$ cat config.mk
export PLATFORM = ihp-sg13g2
export DESIGN_NAME = crc_par_engine
export DESIGN_NICKNAME = d
export VERILOG_FILES = /design/src/rtl/crc_pkg.sv /design/src/rtl/crc_lfsr_step.sv /design/src/rtl/crc_par_engine.sv
export SDC_FILE = /design/constraint.sdc
export NUM_CORES = 1
export LEC_CHECK = 0
export ABC_CLOCK_PERIOD_IN_PS = 1000
export BUFFER_PORTS_ARGS = -buffer_cell sg13g2_buf_2
export CAP_MARGIN = 10
export CORE_ASPECT_RATIO = 1.5
export CORE_UTILIZATION = 40
export DETAILED_ROUTE_END_ITERATION = 10
export GPL_TIMING_DRIVEN = 0
export PLACE_DENSITY = 0.62
export SYNTH_ARGS = -nofsm -noshare
export SYNTH_HDL_FRONTEND = slang
export SYNTH_SLANG_ARGS = --single-unit
export TNS_END_PERCENT = 30
$ cat constraint.sdc
create_clock -name CLK -period 1 [get_ports CLK]
set_clock_uncertainty 0.05 [all_clocks]
set_input_delay 0.05 -clock CLK [delete_from_list [all_inputs] [get_ports CLK]]
set_output_delay 0.05 -clock CLK [all_outputs]
set_load 0.1 [all_outputs]
$ cat src/rtl/crc_pkg.sv
// Shared FSM state type and default CRC-8/MAXIM constants for the parallel CRC engine.
package crc_pkg;
  typedef enum logic [1:0] {
    IDLE   = 2'd0,
    ABSORB = 2'd1,
    EMIT   = 2'd2
  } crc_state_e;

  localparam int          CRC_WD_DEF  = 8;
  localparam logic [31:0] POLY_DEF    = 32'h0000_008C;
  localparam logic [31:0] SEED_DEF    = 32'h0000_0000;
  localparam logic [31:0] XOR_OUT_DEF = 32'h0000_00FF;
endpackage

$ cat src/rtl/crc_lfsr_step.sv
// Combinational fold of IN_WD data bits into a reflected CRC register, bit 0 first.
module crc_lfsr_step #(
  parameter int                CRC_WD = 8,
  parameter int                IN_WD  = 1,
  parameter logic [CRC_WD-1:0] POLY   = '0
) (
  input  logic [CRC_WD-1:0] crc_in,
  input  logic [IN_WD-1:0]  data,
  output logic [CRC_WD-1:0] crc_out
);
  logic [CRC_WD-1:0] chain [IN_WD+1];

  assign chain[0] = crc_in;

  for (genvar g = 0; g < IN_WD; g++) begin : g_bit
    logic fb;
    assign fb           = data[g] ^ chain[g][0];
    assign chain[g+1]   = (chain[g] >> 1) ^ (fb ? POLY : '0);
  end

  assign crc_out = chain[IN_WD];
endmodule

$ cat src/rtl/crc_par_engine.sv
// Frame CRC engine: absorbs IN_WD bits/cycle, then emits the CRC serially LSB first.
// Optional macro CRC_FINAL_XOR_EN adds parameter XOR_OUT applied to the latched result.
module crc_par_engine
  import crc_pkg::*;
#(
  parameter int                CRC_WD  = CRC_WD_DEF,
  parameter int                IN_WD   = 1,
  parameter logic [CRC_WD-1:0] POLY    = CRC_WD'(POLY_DEF),
  parameter logic [CRC_WD-1:0] SEED    = CRC_WD'(SEED_DEF)
`ifdef CRC_FINAL_XOR_EN
  ,
  parameter logic [CRC_WD-1:0] XOR_OUT = CRC_WD'(XOR_OUT_DEF)
`endif
) (
  input  logic             CLK,
  input  logic             RST,
  input  logic             Active,
  input  logic [IN_WD-1:0] DATA,
  output logic             CRC,
  output logic             Valid,
  output logic             Busy
);
  localparam int CW = $clog2(CRC_WD + 1);

  crc_state_e        state, state_nx;
  logic [CRC_WD-1:0] crc_r, sh, step_in, step_out, result;
  logic [CW-1:0]     cnt;
  logic              emit_done;

  // A frame's first lane folds into SEED directly, so IDLE feeds the seed.
  assign step_in   = (state == IDLE) ? SEED : crc_r;
  assign emit_done = (cnt == CW'(CRC_WD));

`ifdef CRC_FINAL_XOR_EN
  assign result = crc_r ^ XOR_OUT;
`else
  assign result = crc_r;
`endif

  crc_lfsr_step #(
    .CRC_WD (CRC_WD),
    .IN_WD  (IN_WD),
    .POLY   (POLY)
  ) u_step (
    .crc_in  (step_in),
    .data    (DATA),
    .crc_out (step_out)
  );

  always_comb begin
    state_nx = state;
    case (state)
      IDLE:    if (Active)    state_nx = ABSORB;
      ABSORB:  if (!Active)   state_nx = EMIT;
      EMIT:    if (emit_done) state_nx = IDLE;
      default:                state_nx = IDLE;
    endcase
  end

  always_ff @(posedge CLK) begin
    if (RST) begin
      state <= IDLE;
      crc_r <= SEED;
      sh    <= '0;
      cnt   <= '0;
      CRC   <= 1'b0;
      Valid <= 1'b0;
      Busy  <= 1'b0;
    end else begin
      state <= state_nx;
      Busy  <= (state_nx != IDLE);
      Valid <= 1'b0;
      CRC   <= 1'b0;
      case (state)
        IDLE: begin
          if (Active) crc_r <= step_out;
        end
        ABSORB: begin
          if (Active) begin
            crc_r <= step_out;
          end else begin
            sh  <= result;
            cnt <= '0;
          end
        end
        EMIT: begin
          // Active is ignored here; the counter stops at CRC_WD and never wraps.
          if (!emit_done) begin
            Valid <= 1'b1;
            CRC   <= sh[0];
            sh    <= sh >> 1;
            cnt   <= cnt + CW'(1);
          end
        end
        default: ;
      endcase
    end
  end
endmodule

==> out/results.txt, run 1 <==
First-pass GRT wire length - 6470 µm
Root Buffer - buf_4
Routed length on Metal4 - 128 µm
Final Max Slew Viols - 0
Routed wl Metal3 - 1420 µm
Hold path depth - 3
ANT nets after route - 0
Placed Cells incl. Taps - 173
WL per Instance - 20.9 µm
Core Area - 0.00562 mm²
CP max-delay cell - dfrbpq_2
CP Class - flip-flop to flip-flop
Pwr dens - 693 mW/mm²
Largest net degree at the start of global routing - 9
Top post-synthesis cells by area - dfrbpq_1 53%, mux2_1 7.8%, nand2_1 7.8%
Worst setup EP type - flip-flop
Failing checks - setup timing
CP startpoint kind - flip-flop
Post-route DRC - 0
Final WS setup - -22.6 ps
Worst-path cell chain - nand2b_1 > buf_8 > buf_16 > a21oi_2 > nor2_2 > buf_8 > mux2_1
Area Growth Syn to Fin - 21.1%
Synthesized area - 0.00233 mm²
Fin area - 0.00282 mm²
ANT cells - 0
Final period utilization - 1.02
Number of buffers created by CTS - 5
Data required, critical path - 1030 ps
Total grt overflow - 0
Actual slew at the worst max-slew pin - 214 ps
Vias in the first global route - 1016
Hold crit path type - primary input to flip-flop
Post-layout util - 0.502
Vias per cell - 5.55
H-tree levels - 2
Crit Path Max Fanout - 8
Seq/Total Area, Yosys - 0.526
DRT Wirelength - 3910 µm
Worst IR drop on VDD - 0.00600 V
Post-DP Area - 0.00261 mm²
DP Worst Slack - -555 ps
Row cnt - 24
Most frequent CP cell - buf_8
Number of port buffers - 5
CP peak stage delay - 210 ps
Share of post-route cells with drive strength above 1 - 0.150
Endpoints failing setup - 7
Crit path DAT - 1050 ps
Drt initial violations - 80
Syn Inst Count - 135
Max clock buf depth - 2
CTS tree - done
Mean post-synth cell area - 17.3 µm²
Leakage power - 188 nW
Final Hold Fails - 0
Synth unique cells - 23
Run status - complete, but fails checks
CTS Hold Buffers Added - 0
Max frequency - 0.978 GHz
DPL Wire Length - 2920 µm
Power Total - 1.96 mW
Reg2reg path depth - 7
Die area - 0.0125 mm²
TritonRoute pass-1 iters - 4
Post-Layout Cell Count - 187
Max-fanout violation count - 0
Metal2 WL - 2360 µm
Max-Cap Viols - 0
Die H - 128 µm
Total track usage - 0.0504
Post-synth top cells - 25 x dfrbpq_1, 25 x nand2_1, 19 x a21oi_1
GPL Wtd Cong - 0.439
Starting Density - 0.415
Fin nets - 190
Ports - 7
Slew headroom - 0.914
Initial antenna violation count - 0
Via count - 1037
Top-area cell type share of the netlist area - 0.526
Latest clock arrival within the worst-skew pair - 200 ps
Fillers - 334
Most used DFF post-synth - dfrbpq_1
Setup TNS - -129 ps
Seq cells post-synth - 25
Reg clk slew, reported paths - 50 ps
Largest area contributor in the synthesized netlist - dfrbpq_1
Taps Inserted - 0
Die Width - 97.3 µm
WHS - 108 ps
Clock Sinks - 25
RSZ-0062 raised after global routing - true
Crit path time final - 1020 ps
Yosys warnings - 1
==> area by class of cell <==
type | instances | area [µm²] | share of cell area
multi-input cells | 101 | 994 | 0.352
clock inverters | 3 | 16.3 | 0.00579
flip-flops and latches | 25 | 1230 | 0.435
repair buffers | 21 | 259 | 0.0920
clock buffers | 5 | 72.6 | 0.0257
tie cells | 25 | 181 | 0.0643
plain buffers | 7 | 68.9 | 0.0244
==> where the power goes <==
part           internal [mW]  switching [mW]
combinational         0.0682          0.0884
clock                  0.194           0.220
sequential              1.37          0.0111
==> cell usage in the layout, fill, tap and decap left out, types with 3 or more instances in the layout <==
cell | Yosys | final
a21oi_1 | 19 | 18
nand2b_1 | 4 | 4
buf_8 | 1 | 4
nand3_1 | 10 | 10
buf_4 | 0 | 6
nor2b_1 | 11 | 11
nand2_1 | 25 | 25
buf_1 | 6 | 14
tiehi | 1 | 25
dfrbpq_1 | 25 | 23
buf_2 | 0 | 8
mux2_1 | 10 | 10
nor2_2 | 2 | 3
inv_1 | 0 | 3
o21ai_1 | 4 | 4
nor2_1 | 5 | 4
==> state kept, by name (all words and copies together), names as in the netlist <==
name	count
state	2
sh	8
CRC	1
Valid	1
Busy	1
cnt	4
crc_r	8
==> kinds of logic after synthesis <==
logic type	count (synthesis)	share of synthesized area
and+or+nand+nor	64	0.231
other	1	0.00312
AOI/OAI and AO/OA	25	0.101
muxes	10	0.0779
DFF	25	0.526
buffers and inverters	8	0.0483
xor gates and xnor gates	2	0.0125
==> timing repair <==
action | 4_1_cts | 5_1_grt
endpoints found under the hold margin | 0 | 0
pin swaps | 2 | 3
setup buffers | 8 | 0
setup endpoints to repair | 23 | 16
gates resized for setup | 21 | 3
==> final timing paths <==
path,endpoint,slack [ps],start
worst max-delay path,sh[1],-20,state[0]
worst min-delay path,sh[5],110,RST
worst max register to register,sh[1],-20,state[0]
worst min register to register,CRC,230,sh[0]
==> worst max-delay path: cells and delay by family (launching register included) <==
kind	cells	cell delay (ps)
buf+inv	3	260
flops	1	210
simple gates	2	170
mux	1	130
compound gates	1	70
==> per-layer routing <==
layer / global-route usage / up-vias / part of all wire
Metal3: 0.0636 / 31 / 0.36
Metal5: 0 / - / 0
Metal1: - / 549 / -
Metal2: 0.150 / 457 / 0.60
Metal4: 0 / 0 / 0.033
Note: power is estimated with default switching activity, not from simulation.
==> inputs of run 2 (changes only) <==
Settings changed: ABC_AREA from default to 1, CORE_ASPECT_RATIO 1.5 to default, SETUP_SLACK_MARGIN from default to 0.02.
==> out/results.txt, run 2 <==
Run status - completed
Root Buffer - buf_4
Reg clk slew, reported paths - 50 ps (about the same)
First-pass GRT wire length - 5610 µm (-13%)
DRT Wirelength - 3710 µm (-4.9%)
Total track usage - 0.0429 (-0.00748)
Vias per cell - 5.18 (-6.7%)
Drt initial violations - 45 (-44%)
DPL Wire Length - 2550 µm (-13%)
Seq/Total Area, Yosys - 0.556 (+0.0299)
Row cnt - 19 (-21%)
Multi-input logic area - 895 µm² (-10%)
RSZ-0062 raised after global routing - true
TritonRoute pass-1 iters - 4 (unchanged)
Power Total - 2.02 mW (+3.4%)
Vias in the first global route - 954 (-6.1%)
H-tree levels - 2 (unchanged)
Via count - 1087 (+4.8%)
Slew headroom - 0.913 (-0.00157)
Crit path DAT - 1010 ps (-40 ps)
Flop pwr share - 0.699 (-0.009)
Synth unique cells - 21 (-8.7%)
Die H - 109 µm (-15%)
Crit path time final - 984 ps (-39.0 ps)
Max clock buf depth - 2 (unchanged)
Busiest layer in global routing - Metal2
Post-route DRC - 0 (unchanged)
Family with the most delay on the worst path - buffers and inverters
Mean post-synth cell area - 15.6 µm² (-9.4%)
Final Max Slew Viols - 0 (unchanged)
Synthesized area - 0.00220 mm² (-5.4%)
Post-DP Area - 0.00247 mm² (-5.6%)
Post-synth top cells - 25 x dfrbpq_1, 24 x nand2_1, 17 x nor2_1
Final period utilization - 0.984 (-0.0390)
Core Area - 0.00531 mm² (-5.5%)
Metal2 Use GR - 0.117 (-0.0332)
Final WS setup - 16.4 ps (+39.0 ps)
Most used DFF post-synth - dfrbpq_1
Die Width - 109 µm (+12%)
Fin area - 0.00286 mm² (+1.3%)
Endpoints failing setup - 0 (-7)
Ports - 7 (unchanged)
GPL Wtd Cong - 0.450 (+2.6%)
Most common cell in the netlist - dfrbpq_1
Initial antenna violation count - 0 (unchanged)
Pwr dens - 708 mW/mm² (+2.1%)
Worst setup EP type - flip-flop
ANT nets after route - 0 (unchanged)
DP Worst Slack - -319 ps (+235 ps)
CP max-delay cell - dfrbpq_1
CP peak stage delay - 180 ps (-30 ps)
Most common cell after layout, fill and taps aside - buf_1
Starting Density - 0.415 (+0.000514)
Max-fanout violation count - 0 (unchanged)
Clock power frac - 0.207 (-0.005)
Clock Sinks - 25 (unchanged)
CP Class - flip-flop to flip-flop
Largest area contributor in the synthesized netlist - dfrbpq_1
Latest clock arrival within the worst-skew pair - 200 ps (about the same)
Hold crit path type - primary input to flip-flop
Largest net degree at the start of global routing - 9 (unchanged)
Area Growth Syn to Fin - 29.6%
Top post-synthesis cells by area - dfrbpq_1 56%, nand2_1 7.9%, nor2_1 5.6%
Seq cells post-synth - 25 (unchanged)
Commonest cells after routing, fill and taps aside - 27 x buf_1, 25 x tiehi, 22 x dfrbpq_1, 22 x nand2_1, 15 x nor2_1
Syn Inst Count - 141 (+4.4%)
Gate power share - 0.094 (+0.014)
Post-layout util - 0.538 (+0.0360)
Taps Inserted - 0 (unchanged)
GR Util Metal3 - 0.0621 (-0.00150)
Yosys warnings - 1 (unchanged)
Most frequent CP cell - nand2_2
Metal4 Use GR - 0 (unchanged)
Final Hold Fails - 0 (unchanged)
Actual slew at the worst max-slew pin - 218 ps (+3.93 ps)
Share of post-route cells with drive strength above 1 - 0.195 (+0.0455)
Largest regs - crc_r: 8 flops, sh: 8 flops, cnt: 4 flops
Fin nets - 213 (+12%)
Buf+Inv Stages, Crit Path - 4 (+1)
Max frequency - 1.02 GHz (+4.0%)
Register area - 0.00123 mm² (+0.15%)
CTS tree - done
ANT cells - 0 (unchanged)
Fillers - 306 (-8.4%)
Leakage power - 165 nW (-12%)
Max-Cap Viols - 0 (unchanged)
Die area - 0.0119 mm² (-4.6%)
Total grt overflow - 0 (unchanged)
Data required, critical path - 1020 ps (about the same)
Int Power - 1.68 mW (+2.4%)
Net Switching - 0.347 mW (+8.6%)
Number of buffers created by CTS - 5 (unchanged)
Net Sw Frac - 0.172 (+0.00811)
Worst-path cell chain - inv_2 > nor2_2 > nand2_2 > nand2_2 > nand2_2 > buf_8 > buf_16 > buf_1 > a21oi_2
Number of port buffers - 6 (+1)
WL per Instance - 17.7 µm (-15%)
Top-area cell type share of the netlist area - 0.556 (+0.0299)
Crit Path Max Fanout - 8 (unchanged)
Worst IR drop on VDD - 0.0103 V (+71%)
CP startpoint kind - flip-flop
-- run 2: cell types whose count changed after synthesis, sizes merged, moves of 2 or more --
cell and change:
nor2 +14, inv +12, a21oi -10, mux2 -10, o21ai +6, a22oi +5, buf -4, nand2 +3
nand2b -3, nand3 -2
-- run 2: final cells by class --
| type | count | area share |
|---|---|---|
| Inverter | 12 | 0.0248 |
| Sequential cell | 25 | 0.430 |
| Timing Repair Buffer | 37 | 0.121 |
| Multi-Input combinational cell | 99 | 0.313 |
| Clock inverter | 3 | 0.00571 |
| Tie cell | 25 | 0.0635 |
| Clock buffer | 5 | 0.0254 |
| Buffer | 4 | 0.0165 |
-- run 2: tightest hold or removal path: cells and delay by family --
kind,cells,cell delay [ps]
AND/OR/NAND/NOR,2,70
buffers and inverters,2,110
-- run 2: logic make-up (layout without fill, tap and decap cells) --
logic type	Yosys count	after routing	synth area share
compound gates	25	25	0.107
simple gates	74	74	0.281
buf+inv	16	61	0.0535
other cells	1	25	0.00329
flops	25	25	0.556
-- run 2: repair_timing --
item / CTS / global route
hold endpoints to repair: 2 / 0
resized for setup: 10 / 11
setup endpoints to repair: 14 / 15
pin swaps: 3 / 11
setup buffers: 4 / 22
hold buffers: 1 / 0
-- run 2: metal layers --
metal | vias up | wire, µm
Metal5 | - | 0
Metal2 | 472 | 2160
Metal4 | 0 | 144
Metal3 | 28 | 1410
Metal1 | 587 | -
-- run 2: power by group through the flow --
stage                     clock network [mW]  registers, mW  logic [mW]
final                                  0.419           1.41       0.190
after global routing                   0.474           1.41       0.208
after CTS                              0.431           1.41       0.165
after detailed placement                   0           1.43       0.145
after global placement                     0           1.43       0.136
after floorplan                            0           1.44      0.0967
-- run 2: path summary, 6_finish.rpt --
kind                            startpoint  endpoint  slack, ps  cells after the start
worst max-delay path                cnt[3]    cnt[0]         20                      9
worst min-delay path                   RST    cnt[2]         20                      4
worst max register to register      cnt[3]    cnt[0]         20                      9
worst min register to register       sh[0]       CRC        240                      1
-- run 2: per-stage QoR --
| step | cells | setup TNS [ps] | hold slack, ps |
|---|---|---|---|
| after floorplan | 165 | 0 | 52.7 |
| after global placement | 171 | 0 | 147 |
| after detailed placement | 176 | -2440 | 148 |
| after CTS | 189 | 0 | 13.7 |
| after global routing | 210 | -78.6 | 38.9 |
| final | 210 | 0 | 21.7 |
==> inputs of run 3 (changes only) <==
--- a/config.mk
+++ b/config.mk
@@ -10,8 +10,11 @@
 export BUFFER_PORTS_ARGS = -buffer_cell sg13g2_buf_2
 export CAP_MARGIN = 10
-export CORE_UTILIZATION = 40
+export CELL_PAD_IN_SITES_DETAIL_PLACEMENT = 2
+export CELL_PAD_IN_SITES_GLOBAL_PLACEMENT = 2
+export CORE_ASPECT_RATIO = 1.5
+export CORE_UTILIZATION = 35
 export DETAILED_ROUTE_END_ITERATION = 10
 export GPL_TIMING_DRIVEN = 0
-export PLACE_DENSITY = 0.62
+export PLACE_DENSITY = 0.77
 export SETUP_SLACK_MARGIN = 0.02
 export SYNTH_ARGS = -nofsm -noshare
==> constraint.sdc (replaced) <==
create_clock -name CLK -period 1 [get_ports CLK]
set_clock_uncertainty 0.05 [all_clocks]
set_input_delay 0.2 -clock CLK [delete_from_list [all_inputs] [get_ports CLK]]
set_output_delay 0.2 -clock CLK [all_outputs]
set_load 0.1 [all_outputs]
==> out/results.txt, run 3 (same netlist as run 2, synthesis figures left out) <==
Initial antenna violation count - 0 (unchanged)
Fin area - 0.00281 mm² (-1.8%)
Clock Sinks - 25 (unchanged)
Vias in the first global route - 1078 (+13%)
Number of port buffers - 6 (unchanged)
Min-Delay Startpoint - RST
Max-fanout violation count - 0 (unchanged)
ANT nets after route - 0 (unchanged)
Taps Inserted - 0 (unchanged)
Die Width - 99.8 µm (-8.6%)
Total track usage - 0.0514 (+0.00854)
Crit path time final - 1040 ps (+59.0 ps)
Total grt overflow - 0 (unchanged)
TritonRoute pass-1 iters - 4 (unchanged)
Share of post-route cells with drive strength above 1 - 0.228 (+0.0332)
CP peak stage delay - 190 ps (about the same)
Row cnt - 25 (+6)
DRT Wirelength - 4650 µm (+25%)
Final Hold Fails - 0 (unchanged)
Worst IR drop on VDD - 0.00472 V (-54%)
Root Buffer - buf_4
Final Max Slew Viols - 0 (unchanged)
Routed wl Metal3 - 1510 µm (+7.1%)
Reg2reg end - sh[6]
Pwr dens - 731 mW/mm² (+3.2%)
Drt initial violations - 42 (-6.7%)
CTS Hold Buffers Added - 0 (-1)
Leakage power - 208 nW (+26%)
Hold Path End - sh[7]
Commonest cells after routing, fill and taps aside - 25 x tiehi, 21 x dfrbpq_1, 19 x nand2_1
GPL Wtd Cong - 0.443 (-1.6%)
WL per Instance - 23.6 µm (+33%)
Hold crit path type - primary input to flip-flop
Hold path depth - 2 (-2)
Die area - 0.0132 mm² (+11%)
Largest net degree at the start of global routing - 9 (unchanged)
First-pass GRT wire length - 7170 µm (+28%)
Final period utilization - 1.04 (+0.0590)
Die H - 132 µm (+21%)
Most frequent CP cell - nand2_2
CP startpoint kind - flip-flop
Latest clock arrival within the worst-skew pair - 200 ps (about the same)
Failing checks - setup timing
Worst setup EP type - flip-flop
Actual slew at the worst max-slew pin - 214 ps (-3.89 ps)
ANT cells - 0 (unchanged)
Slew headroom - 0.914 (+0.00155)
CTS tree - done
DPL Wire Length - 3240 µm (+27%)
Number of buffers created by CTS - 5 (unchanged)
Reg2reg start - cnt[3]
Data required, critical path - 1030 ps (about the same)
Fin nets - 200 (-6.1%)
Post-DP Area - 0.00247 mm² (unchanged)
Via count - 1046 (-3.8%)
RSZ-0062 raised after global routing - true
Crit Path Max Fanout - 8 (unchanged)
Metal2 WL - 3060 µm (+41%)
Vias per cell - 5.31 (+2.6%)
Starting Density - 0.363 (-0.0526)
Most common cell after layout, fill and taps aside - tiehi
Reg2reg path depth - 10 (+1)
Max-Cap Viols - 0 (unchanged)
Largest regs - crc_r: 8 flops, sh: 8 flops, cnt: 4 flops
Setup TNS - -57.1 ps (-57.1 ps)
Worst-path cell chain - inv_2 > nor2_2 > nand2_2 > nand2_2 > nand2_2 > buf_8 > buf_16 > buf_16 > o21ai_1 > nor2b_1
Crit path DAT - 1080 ps (+70 ps)
Area Growth Syn to Fin - 27.2%
Max frequency - 0.959 GHz (-5.7%)
Endpoints failing setup - 3 (+3)
Final WS setup - -42.7 ps (-59.0 ps)
Post-route DRC - 0 (unchanged)
Reg clk slew, reported paths - 50 ps (about the same)
Reg-to-reg slack, setup - -40 ps (-60 ps)
H-tree levels - 2 (unchanged)
Core Area - 0.00608 mm² (+14%)
Max clock buf depth - 2 (unchanged)
Routed length on Metal4 - 89 µm (-38%)
CP max-delay cell - dfrbpq_1
Ports - 7 (unchanged)
Run status - complete, but fails checks
CP Class - flip-flop to flip-flop
[run 3: worst max-delay path by stage]
stage / depth (start not counted) / start / slack, ps / end
5_1_grt: 10 / cnt[3] / -140 / sh[6]
3_3_place_gp: 7 / Active / -30 / crc_r[2]
3_5_place_dp: 9 / state[1] / -370 / cnt[2]
6_report: 10 / cnt[3] / -40 / sh[6]
4_1_cts: 5 / state[0] / 10 / crc_r[3]
2_1_floorplan: 7 / cnt[0] / 130 / sh[0]
[run 3: area by class of cell]
type,count,area [µm²]
buffer,4,68.9
clock buffer,5,72.6
clock inverter,3,16.3
fill,423,3270
inverter,12,83.5
multi-input combinational,99,895
sequential,25,1230
tie,25,181
timing repair buffer,24,256
[run 3: per-stage QoR]
step / power [mW] / std cells / utilization / hold WS [ps] / setup WS [ps]
after CTS: 2.03 / 193 / 0.441 / 99.8 / 13.7
final: 2.05 / 197 / 0.461 / 106 / -42.7
after global routing: 2.13 / 197 / 0.461 / 101 / -137
after floorplan: 1.54 / 165 / - / 203 / 131
after global placement: 1.57 / 171 / 0.400 / 224 / -29.5
after detailed placement: 1.59 / 176 / 0.406 / 232 / -366
[run 3: where the power goes]
part	internal [mW]	switching, mW
Clock	0.194	0.233
Sequential	1.40	0.0170
Combinational	0.0880	0.118
Total	1.68	0.367
[run 3: what timing repair did]
item / 4_1_cts / 5_1_grt
setup buffers: 9 / 7
gates resized for setup: 14 / 17
endpoints found under the setup margin: 17 / 15
pin swaps: 2 / 10
endpoints found under the hold margin: 0 / 0
cloned: 0 / 0
[run 3: critical path: cells and delay by family (launching register included)]
kind | cells | cell delay, ps
buf+inv | 4 | 280
flops | 1 | 190
simple gates | 5 | 290
compound gates | 1 | 120
[run 3: metal layers]
| metal | up-vias | GRT usage | part of all wire |
|---|---|---|---|
| Metal2 | 474 | 0.157 | 0.66 |
| Metal5 | - | 0 | 0 |
| Metal1 | 560 | - | - |
| Metal3 | 12 | 0.0585 | 0.32 |
| Metal4 | 0 | 0 | 0.019 |
